File: src/rtl/debounce_pkg.sv
// rtl/debounce_pkg.sv - shared state type and counter width helper for debounce_edge
package debounce_pkg;

  typedef enum logic {ST_STABLE, ST_CHANGING} t_debounce_state;

  // Bits needed to hold values 0..max_val; never less than one bit.
  function automatic int cnt_width(input int max_val);
    return (max_val < 1) ? 1 : $clog2(max_val + 1);
  endfunction

endpackage

File: src/rtl/debounce_edge_hold_timer.sv
// rtl/debounce_edge_hold_timer.sv - saturating long-press counter with a single-shot pulse
module hold_timer
  import debounce_pkg::*;
#(
  parameter int LONG_CYCLES = 1024
) (
  input  logic clk,
  input  logic rst_n,
  input  logic level,
  output logic pulse
);

  localparam int HW = cnt_width(LONG_CYCLES);
  localparam logic [HW-1:0] HOLD_MAX = HW'(LONG_CYCLES);

  logic [HW-1:0] cnt;

  // level is the value the debounced output takes on this edge, so the
  // out_rise cycle already sees cnt == 1.
  always_ff @(posedge clk or negedge rst_n) begin
    if (!rst_n) begin
      cnt   <= '0;
      pulse <= 1'b0;
    end else begin
      pulse <= 1'b0;
      if (!level) begin
        cnt <= '0;
      end else if (cnt != HOLD_MAX) begin
        cnt   <= cnt + HW'(1);
        pulse <= (cnt == HOLD_MAX - HW'(1));
      end
    end
  end

endmodule

File: src/rtl/debounce_edge.sv
// rtl/debounce_edge.sv - glitch-rejecting debouncer with edge pulses
// Optional long-press pulse enabled by defining DEBOUNCE_LONGPRESS_EN.
module debounce_edge
  import debounce_pkg::*;
#(
  parameter int   STABLE_CYCLES = 16,
  parameter int   LONG_CYCLES   = 1024,
  parameter logic INIT_LEVEL    = 1'b0
) (
  input  logic in_clk,
  input  logic in_rst,
  input  logic in_bit,
  output logic out_level,
  output logic out_rise,
  output logic out_fall,
  output logic out_long
);

  localparam int CW = cnt_width(STABLE_CYCLES);
  localparam logic [CW-1:0] CNT_LAST = CW'(STABLE_CYCLES - 1);

  t_debounce_state state;
  logic [CW-1:0]   cnt;
  logic            flip;
  logic            level_next;

  always_comb begin
    flip = 1'b0;
    if (in_bit != out_level) begin
      if (state == ST_STABLE) flip = (STABLE_CYCLES == 1);
      else                    flip = (cnt == CNT_LAST);
    end
    level_next = flip ? ~out_level : out_level;
  end

  always_ff @(posedge in_clk or negedge in_rst) begin
    if (!in_rst) begin
      state     <= ST_STABLE;
      cnt       <= '0;
      out_level <= INIT_LEVEL;
      out_rise  <= 1'b0;
      out_fall  <= 1'b0;
    end else begin
      out_level <= level_next;
      out_rise  <= flip & ~out_level;
      out_fall  <= flip & out_level;
      case (state)
        ST_STABLE: begin
          if (in_bit != out_level && !flip) begin
            state <= ST_CHANGING;
            cnt   <= CW'(1);
          end else begin
            cnt <= '0;
          end
        end
        ST_CHANGING: begin
          // Either the input fell back (glitch) or the count completed.
          if (in_bit == out_level || flip) begin
            state <= ST_STABLE;
            cnt   <= '0;
          end else begin
            cnt <= cnt + CW'(1);
          end
        end
        default: begin
          state <= ST_STABLE;
          cnt   <= '0;
        end
      endcase
    end
  end

`ifdef DEBOUNCE_LONGPRESS_EN
  hold_timer #(
    .LONG_CYCLES(LONG_CYCLES)
  ) u_hold_timer (
    .clk  (in_clk),
    .rst_n(in_rst),
    .level(level_next),
    .pulse(out_long)
  );
`else
  // LONG_CYCLES only matters when the hold timer is built.
  assign out_long = 1'b0 & (LONG_CYCLES < 1);
`endif

endmodule
File: config.mk
export PLATFORM = ihp-sg13g2
export DESIGN_NAME = debounce_edge
export DESIGN_NICKNAME = d
export VERILOG_FILES = /design/src/rtl/debounce_pkg.sv /design/src/rtl/debounce_edge_hold_timer.sv /design/src/rtl/debounce_edge.sv
export SDC_FILE = /design/constraint.sdc
export NUM_CORES = 1
export LEC_CHECK = 0
export BUFFER_PORTS_ARGS = -buffer_cell sg13g2_buf_2
export CORE_AREA = 17 17 80 83
export DETAILED_ROUTE_END_ITERATION = 12
export DIE_AREA = 0 0 97 100
export GPL_ROUTABILITY_DRIVEN = 0
export PLACE_DENSITY_LB_ADDON = 0.05
export SLEW_MARGIN = 15
export SYNTH_ARGS = -nofsm -noshare
export SYNTH_HDL_FRONTEND = slang
export SYNTH_SLANG_ARGS = --single-unit
File: constraint.sdc
create_clock -name in_clk -period 1.2 [get_ports in_clk]
set_input_delay 0.06 -clock in_clk [delete_from_list [all_inputs] [get_ports in_clk]]
set_output_delay 0.06 -clock in_clk [all_outputs]
set_load 0.1 [all_outputs]
==> flow_summary_export.csv, run 1 <==
group,metric,value,unit
logic_synthesis,syn_inst,32,
sta,setup_viol,0,
critical_path,cp.required,1240,ps
clock_tree,cts_resized,0,
global_routing,grt_first_pass_wirelength,1640,µm
clock_tree,htreeDepth,1,
layout,drive_gt1_share,22.0,%
layout,post-route-cell-area,748,µm²
logic_synthesis,ys_seq_area_share,65.9,%
floorplan,dieArea,9700,µm²
logic_synthesis,avgSynthCellArea,20.9,µm²
power_and_ir_drop,powerDensity,735,nW/µm²
layout,fin_nets,45,
place,io_buffers,5,
drt,drc,0,
critical_path,start_kind,"flop",
run,drv_cap,0,
critical_path,slowest_stage,"nand4_1",
drt,viasPerCell,5.73,
layout,multi_input_area,203,µm²
drt,vias,235,
power_and_ir_drop,total_power,549,µW
floorplan,initial_core_util,17.7,%
global_routing,grt_max_degree,9,
layout,finalCoreUtilization,19.8,%
floorplan,die_w,97,µm
clock_tree,cts.reportedPaths.clkPinSlew,60,ps
drt,wire_per_inst,24.3,µm
drt,drt_pass1_iterations,3,
logic_synthesis,syn_area,670,µm²
sta,rsz0062_at_grt,"no",
logic_synthesis,synth_cell_types,15,
sta,skew,5.64,ps
sta,fmax,1060,MHz
floorplan,n_tap_cell,0,
place,place_area,715,µm²
logic_synthesis,syn_nets,35,
layout,seq_area,441,µm²
critical_path,criticalPathCategory,"flop to flop",
clock_tree,numClockSinks,9,
layout,fillers,281,
floorplan,rows,16,
logic_synthesis,synth_seq_cells,9,
critical_path,critical-path-max-stage-delay,250,ps
sta,drv_fanout,0,
clock_tree,cts_setup_buffers,0,
sta,period_minus_slack,940,ps
global_routing,antenna_found_initial,0,
drt,drtIter0Drc,11,
power_and_ir_drop,max-vdd-ir-drop,0.00138,V
clock_tree,cts_root_buffer,"buf_2",
drt,ant_nets,0,
sta,finalHoldViolCount,0,
sta,drv_slew,0,
critical_path,cp_num_buf_inv,0,
sta,maxSlewHeadroom,90.5,%
layout,antenna_cells,0,
run_status,status,"completed",
sta,fin_hold_ws,67.8,ps
floorplan,ioPinCount,7,
critical_path,cp_top_family,"simple AND/OR/NAND/NOR gates",
drt,wl,998,µm
global_routing,grt_pass1_vias,271,
sta,fin_crit_sh,78.3,%
critical_path,crit_arrival,980,ps
clock_tree,clockBufferDepth,2,
clock_tree,cts_buffers,3,
power_and_ir_drop,p_leak,0.188,µW
sta,tightest_slew,238,ps
floorplan,die_h,100,µm
logic_synthesis,yosys_warnings,1,
clock_tree,clock_latency,160,ps
clock_tree,cts_tree,"built",
global_routing,grt_overflow,0,
clock_tree,cts_hold_buf,0,
critical_path,crit_path_cell_trace,"nand4_1, nor3_2, mux2_1",
critical_path,cp-end-kind,"flop",
critical_path,cp_max_fo,5,
global_routing,grtUsageTotal,1.82,%
min_path,hold_path_class,"input port to asynchronous set/reset pin",
layout,syn_to_final_growth,11.7,%
place,dpl.hpwl,758,µm
floorplan,core_area,3770,µm²
sta,setup_tns,0,ps
[stage by stage]
stage | std cells | setup WS (ps)
5_1_grt | 41 | 156
3_3_place_gp | 37 | 286
3_5_place_dp | 37 | 272
2_1_floorplan | 32 | 118
4_1_cts | 41 | 252
6_report | 41 | 260
[metal layers]
layer / GRT usage [%] / up-vias / wire (µm)
Metal1: - / 128 / -
Metal2: 4.21 / 107 / 477
Metal3: 3.19 / 0 / 520
Metal4: 0 / 0 / 0
Metal5: 0 / - / 0
[cells in the mapped netlist, drive strengths merged]
library cell  number  share of area (%)
xnor2              2                4.3
nor4               2                3.3
nor2               5                5.4
nand4              1                1.6
nand3              1                1.4
mux2               1                2.7
nand2              2                2.2
dfrbpq             9                 66
nand2b             1                1.4
nor3               1                2.4
a21oi              1                1.4
buf                1                1.1
inv                2                1.6
tielo              1                1.1
xor2               2                4.3
[cells by family (layout without fill, tap and decap cells)]
logic type / Yosys count / count (layout) / synth area share (%)
buf+inv: 3 / 12 / 2.71
flops: 9 / 9 / 65.9
mux: 1 / 1 / 2.71
other cells: 1 / 1 / 1.08
xor+xnor: 4 / 4 / 8.67
compound gates: 1 / 1 / 1.36
simple gates: 13 / 13 / 17.6
[state kept, by name (all words and copies together) (netlist names)]
register and flops:
out_rise 1, out_fall 1, state 1, out_level 1
cnt 5
[area by class of cell]
cell class	count	area share, %
Timing Repair Buffer	6	7.04
Clock buffer	3	3.64
Sequential cell	9	59.0
Tie cell	1	0.971
Inverter	2	1.46
Multi-Input combinational cell	19	27.2
Clock inverter	1	0.728
[layout by cell type, fill, tap and decap left out]
cell and n:
inv_1 3, nand2_1 2, mux2_1 1, a21oi_1 1, dfrbpq_1 9, xnor2_1 2
nor2_1 5, nor3_2 1, buf_1 1, tielo 1, buf_2 8, nand2b_1 1
xor2_1 2, nor4_1 2, nand3_1 1, nand4_1 1
[power by group]
group | switching [µW] | internal, µW | total, µW
clock network | 64.1 | 52.1 | 116
logic | 15.2 | 6.00 | 21.2
registers | 3.78 | 408 | 412
[path summary, 6_finish.rpt]
check / start / to / slack (ps) / depth (start not counted)
setup / recovery: cnt[0] / out_level / 260 / 3
hold / removal: in_rst / out_level / 70 / 1
setup reg to reg: cnt[0] / out_level / 260 / 3
hold reg to reg: state / cnt[0] / 300 / 1
max in group asynchronous: in_rst / out_fall / 850 / 2
min in group in_clk: in_bit / out_level / 110 / 2
[worst reg2reg max path, delay by kind of cell, from the launching register on]
family	cells	stage delay, ps
flip-flops	1	230
multiplexers	1	190
AND/OR/NAND/NOR	2	400
Power figures use the tool's default switching activity.
==> inputs of run 2 (changes only) <==
==> constraint.sdc (replaced) <==
create_clock -name in_clk -period 0.98 [get_ports in_clk]
set_input_delay 0.049 -clock in_clk [delete_from_list [all_inputs] [get_ports in_clk]]
set_output_delay 0.049 -clock in_clk [all_outputs]
set_load 0.1 [all_outputs]
==> run 2 against run 1 <==
Final cell count increased by 4.9%; combinational power up 37%; sequential share of layout area fell by 1.4 points; routed wire length up 1.2%; power grew 23%; via count is 2.6% higher; first-iteration DRC count did not move; design area rose by 2.9%; global-route usage about the same; non-clock buffer count up 2; largest cell class unchanged; die area is the same.
==> flow_summary_export.csv, run 2 (synthesis gave the netlist of run 1 again) <==
group,metric,value,unit
global_routing,grt_first_pass_wirelength,1690,µm
power_and_ir_drop,p_int,572,µW
drt,drt-metal2-wl,465,µm
drt,drt_pass1_iterations,4,
drt,vias,241,
sta,skew,2.73,ps
power_and_ir_drop,max-vdd-ir-drop,0.0113,V
sta,drv_fanout,0,
run,drv_cap,0,
layout,final_cells,43,
critical_path,cp-end-kind,"flop",
run_status,status,"completed",
power_and_ir_drop,switching_power,103,µW
place,dpl.hpwl,758,µm
critical_path,cp_num_buf_inv,0,
power_and_ir_drop,powerDensity,878,nW/µm²
sta,fmax,1200,MHz
global_routing,grt_pass1_vias,277,
sta,setup_tns,0,ps
sta,worst_slack,148,ps
layout,mostFrequentLayoutCells,"buf_2 (8), dfrbpq_1 (8), nor2_1 (5)",
floorplan,initial_core_util,17.7,%
sta,finalHoldViolCount,0,
place,io_buffers,5,
drt,drtIter0Drc,11,
clock_tree,cts_setup_buffers,0,
global_routing,antenna_found_initial,0,
power_and_ir_drop,p_leak,0.188,µW
floorplan,die_h,100,µm
global_routing,grt_overflow,0,
drt,wire_per_inst,23.5,µm
drt,wl_metal3,528,µm
clock_tree,clockBufferDepth,2,
sta,drv_slew,0,
floorplan,n_tap_cell,0,
clock_tree,cts_tree,"built",
critical_path,start_kind,"flop",
layout,largest_reg_flops,5,
place,dpl_worst_slack,119,ps
power_and_ir_drop,total_power,676,µW
global_routing,grt_max_degree,9,
clock_tree,cts_root_buffer,"buf_2",
floorplan,rows,16,
drt,wl,1010,µm
layout,fillers,282,
drt,ant_nets,0,
critical_path,criticalPathCategory,"flop to flop",
clock_tree,cts_buffers,3,
sta,setup_viol,0,
floorplan,dieArea,9700,µm²
layout,seq_area,443,µm²
drt,viasPerCell,5.60,
power_and_ir_drop,p_clk_share,21.3,%
layout,antenna_cells,0,
critical_path,crit_path_cell_trace,"nand4_1, nor3_2, mux2_1",
clock_tree,cts.reportedPaths.clkPinSlew,60,ps
critical_path,crit_arrival,880,ps
drt,drc,0,
critical_path,critical-path-max-stage-delay,220,ps
power_and_ir_drop,seq_power_share,74.4,%
critical_path,slowest_stage,"dfrbpq_1",
layout,multi_input_area,209,µm²
place,dp.cells,39,
sta,rsz0062_at_grt,"no",
clock_tree,clock_latency,160,ps
sta,period_minus_slack,832,ps
clock_tree,htreeDepth,1,
sta,maxSlewHeadroom,90.6,%
sta,fin_crit_sh,84.9,%
layout,syn_to_final_growth,14.9,%
floorplan,core_area,3770,µm²
global_routing,grtUsageTotal,1.86,%
layout,drive_gt1_share,25.6,%
floorplan,ioPinCount,7,
power_and_ir_drop,p_sw_share,15.3,%
power_and_ir_drop,power_frac_comb,4.3,%
layout,fin_nets,47,
critical_path,cp.required,1030,ps
sta,tightest_slew,236,ps
layout,top_register,"cnt",
critical_path,cp_top_family,"simple AND/OR/NAND/NOR gates",
drt,metal4_wirelength,16,µm
clock_tree,numClockSinks,9,
critical_path,cp_max_fo,4,
min_path,hold_path_class,"input port to asynchronous set/reset pin",
floorplan,die_w,97,µm
[run 2: per-stage QoR]
step | hold slack [ps] | utilization, % | cell area (µm²)
6_report | 54.7 | 20.4 | 769
5_1_grt | 39.3 | 20.4 | 769
4_1_cts | 50.1 | 20.2 | 764
3_5_place_dp | 218 | 19.4 | 731
3_3_place_gp | 213 | 19.4 | 731
2_1_floorplan | 146 | - | 671
[run 2: repair_timing]
action / in CTS / in global routing
gates resized for setup: 0 / 1
setup endpoints to repair: 0 / 1
hold buffers: 0 / 0
[run 2: power groups by stage]
stage	combinational [µW]	clock [µW]	sequential (µW)
after floorplan	16.5	0	512
after global placement	28.2	0	511
after detailed placement	28.5	0	511
after CTS	28.6	152	502
after global routing	32.3	170	501
final	29.1	144	503
[run 2: cell type report]
type / count / share of cell area [%]
sequential: 9 / 57.5
multi-input combinational: 19 / 27.1
timing repair buffer: 8 / 8.73
clock buffer: 3 / 3.54
inverter: 2 / 1.42
tie: 1 / 0.943
clock inverter: 1 / 0.708
[run 2: final timing paths]
| path | to | depth (start not counted) | slack [ps] | startpoint |
|---|---|---|---|---|
| max in group asynchronous | out_rise | 2 | 630 | in_rst |
| max reg2reg | out_level | 3 | 150 | cnt[1] |
| max | out_level | 3 | 150 | cnt[1] |
| min reg2reg | cnt[0] | 1 | 300 | state |
| min | out_level | 1 | 50 | in_rst |
| min in group in_clk | out_level | 2 | 100 | in_bit |
[run 2: metal layers]
layer	share of wire [%]	vias up	global-route usage, %
Metal4	1.6	0	0
Metal5	0	-	0
Metal3	52	4	3.19
Metal1	-	131	-
Metal2	46	106	4.42
==> inputs of run 3 (changes only) <==
==> constraint.sdc (replaced) <==
create_clock -name in_clk -period 0.85 [get_ports in_clk]
set_input_delay 0.0425 -clock in_clk [delete_from_list [all_inputs] [get_ports in_clk]]
set_output_delay 0.0425 -clock in_clk [all_outputs]
set_load 0.1 [all_outputs]
==> run 3 against run 2 <==
Count of clock-buffer cells in the layout unchanged; core utilization rose by 0.87 points; largest cell class unchanged; sequential power is 15% higher; clock power rose by 13%; setup slack worse by 130 ps; routed wire length fell by 0.99%; critical path type unchanged.
==> flow_summary_export.csv, run 3 (synthesis gave the netlist of run 1 again) <==
group,metric,value,unit
layout,syn_to_final_growth,19.8,%
drt,wl_metal3,522,µm
floorplan,core_area,3770,µm²
layout,layout_commonest_cell,"buf_2",
clock_tree,cts_buffers,3,
clock_tree,clock_latency,160,ps
run_status,status,"completed",
floorplan,n_tap_cell,0,
layout,antenna_cells,0,
global_routing,grt_max_degree,9,
global_routing,grt_pass1_vias,275,
floorplan,initial_core_util,17.7,%
layout,seq_area,445,µm²
sta,skew,2.03,ps
power_and_ir_drop,p_leak,0.186,µW
floorplan,dieArea,9700,µm²
run,drv_cap,0,
global_routing,grt_first_pass_wirelength,1660,µm
place,io_buffers,5,
global_routing,antenna_found_initial,0,
sta,fin_crit_sh,97.5,%
sta,period_minus_slack,829,ps
power_and_ir_drop,powerDensity,972,nW/µm²
layout,drive_gt1_share,27.7,%
drt,viasPerCell,5.21,
clock_tree,cts.reportedPaths.clkPinSlew,60,ps
drt,metal4_wirelength,9,µm
layout,largest_reg_flops,5,
sta,setup_tns,0,ps
floorplan,ioPinCount,7,
drt,ant_nets,0,
global_routing,grt_overflow,0,
critical_path,start_kind,"flop",
drt,drtIter0Drc,26,
drt,drt_pass1_iterations,2,
critical_path,crit_arrival,870,ps
clock_tree,cts_tree,"built",
layout,fin_nets,51,
critical_path,cp.required,890,ps
critical_path,cp_max_fo,2,
sta,rsz0062_at_grt,"yes",
drt,wl,1000,µm
sta,finalHoldViolCount,0,
global_routing,grtUsageTotal,1.78,%
sta,maxSlewHeadroom,91.4,%
power_and_ir_drop,max-vdd-ir-drop,0.00201,V
clock_tree,htreeDepth,1,
clock_tree,clockBufferDepth,2,
critical_path,cp-end-kind,"flop",
layout,fillers,274,
sta,tightest_slew,216,ps
clock_tree,numClockSinks,9,
layout,post-route-cell-area,802,µm²
floorplan,die_w,97,µm
place,dpl.hpwl,757,µm
floorplan,die_h,100,µm
critical_path,reg2reg_from,"cnt[0]",
sta,drv_fanout,0,
sta,fmax,1210,MHz
layout,multi_input_area,209,µm²
sta,drv_slew,0,
layout,top_register,"cnt",
critical_path,criticalPathCategory,"flop to flop",
layout,mostFrequentLayoutCells,"buf_2 (9), dfrbpq_1 (7), buf_1 (6)",
clock_tree,cts_root_buffer,"buf_2",
floorplan,rows,16,
min_path,hold_path_class,"input port to asynchronous set/reset pin",
drt,wire_per_inst,21.3,µm
place,place_area,748,µm²
critical_path,crit_start,"cnt[0]",
power_and_ir_drop,total_power,780,µW
sta,setup_viol,0,
drt,vias,245,
drt,drc,0,
drt,drt-metal2-wl,469,µm
## run 3: cell count changes in the layout (fill, tap and decap cells not counted)
cell,before,now
dfrbpq_2,1,2
dfrbpq_1,8,7
buf_1,3,6
buf_2,8,9
## run 3: layer usage
layer   share of wire [%]  GRT usage [%]
Metal3                 52           3.15
Metal2                 47           4.10
Metal5                  0              0
Metal4               0.90              0
## run 3: path summary, 6_finish.rpt
kind                       cells past startpoint  slack [ps]   endpoint
max                                            3          20  out_level
min                                            1          50  out_level
max reg2reg                                    3          20  out_level
min reg2reg                                    1         300   out_rise
max in group asynchronous                      2         610   out_fall
min in group in_clk                            2          90  out_level
## run 3: timing repair
item                                    4_1_cts  5_1_grt
hold buffers                                  0        0
endpoints found under the setup margin        0        5
resized for setup                             0        2
setup buffers                                 0        2
## run 3: report_power, final
part | internal (µW) | switching [µW]
clock | 73.6 | 89.6
combinational | 12.2 | 24.6
sequential | 577 | 3.06
total | 662 | 117
## run 3: layout make-up
class                   count  share of cell area, %
repair buffers             12                   12.2
inverters                   2                   1.36
flip-flops and latches      9                   55.4
multi-input cells          19                   26.0
clock buffers               3                   3.39
tie cells                   1                  0.905
clock inverters             1                  0.679
## run 3: critical path, stage by stage, from the launching register on
cell      delay, ps
dfrbpq_1        190
nand4_1         190
nor3_2          150
mux2_1          180
## run 3: metrics by stage
step                      std cells  hold slack, ps  utilization, %  setup WS [ps]
after CTS                        45            44.5            20.7           26.2
after global routing             47            43.3            21.3          -39.1
after floorplan                  32             140               -          -45.8
after detailed placement         41             210            19.8           47.0
after global placement           41             209            19.8           48.5
final                            47            49.4            21.3           21.3
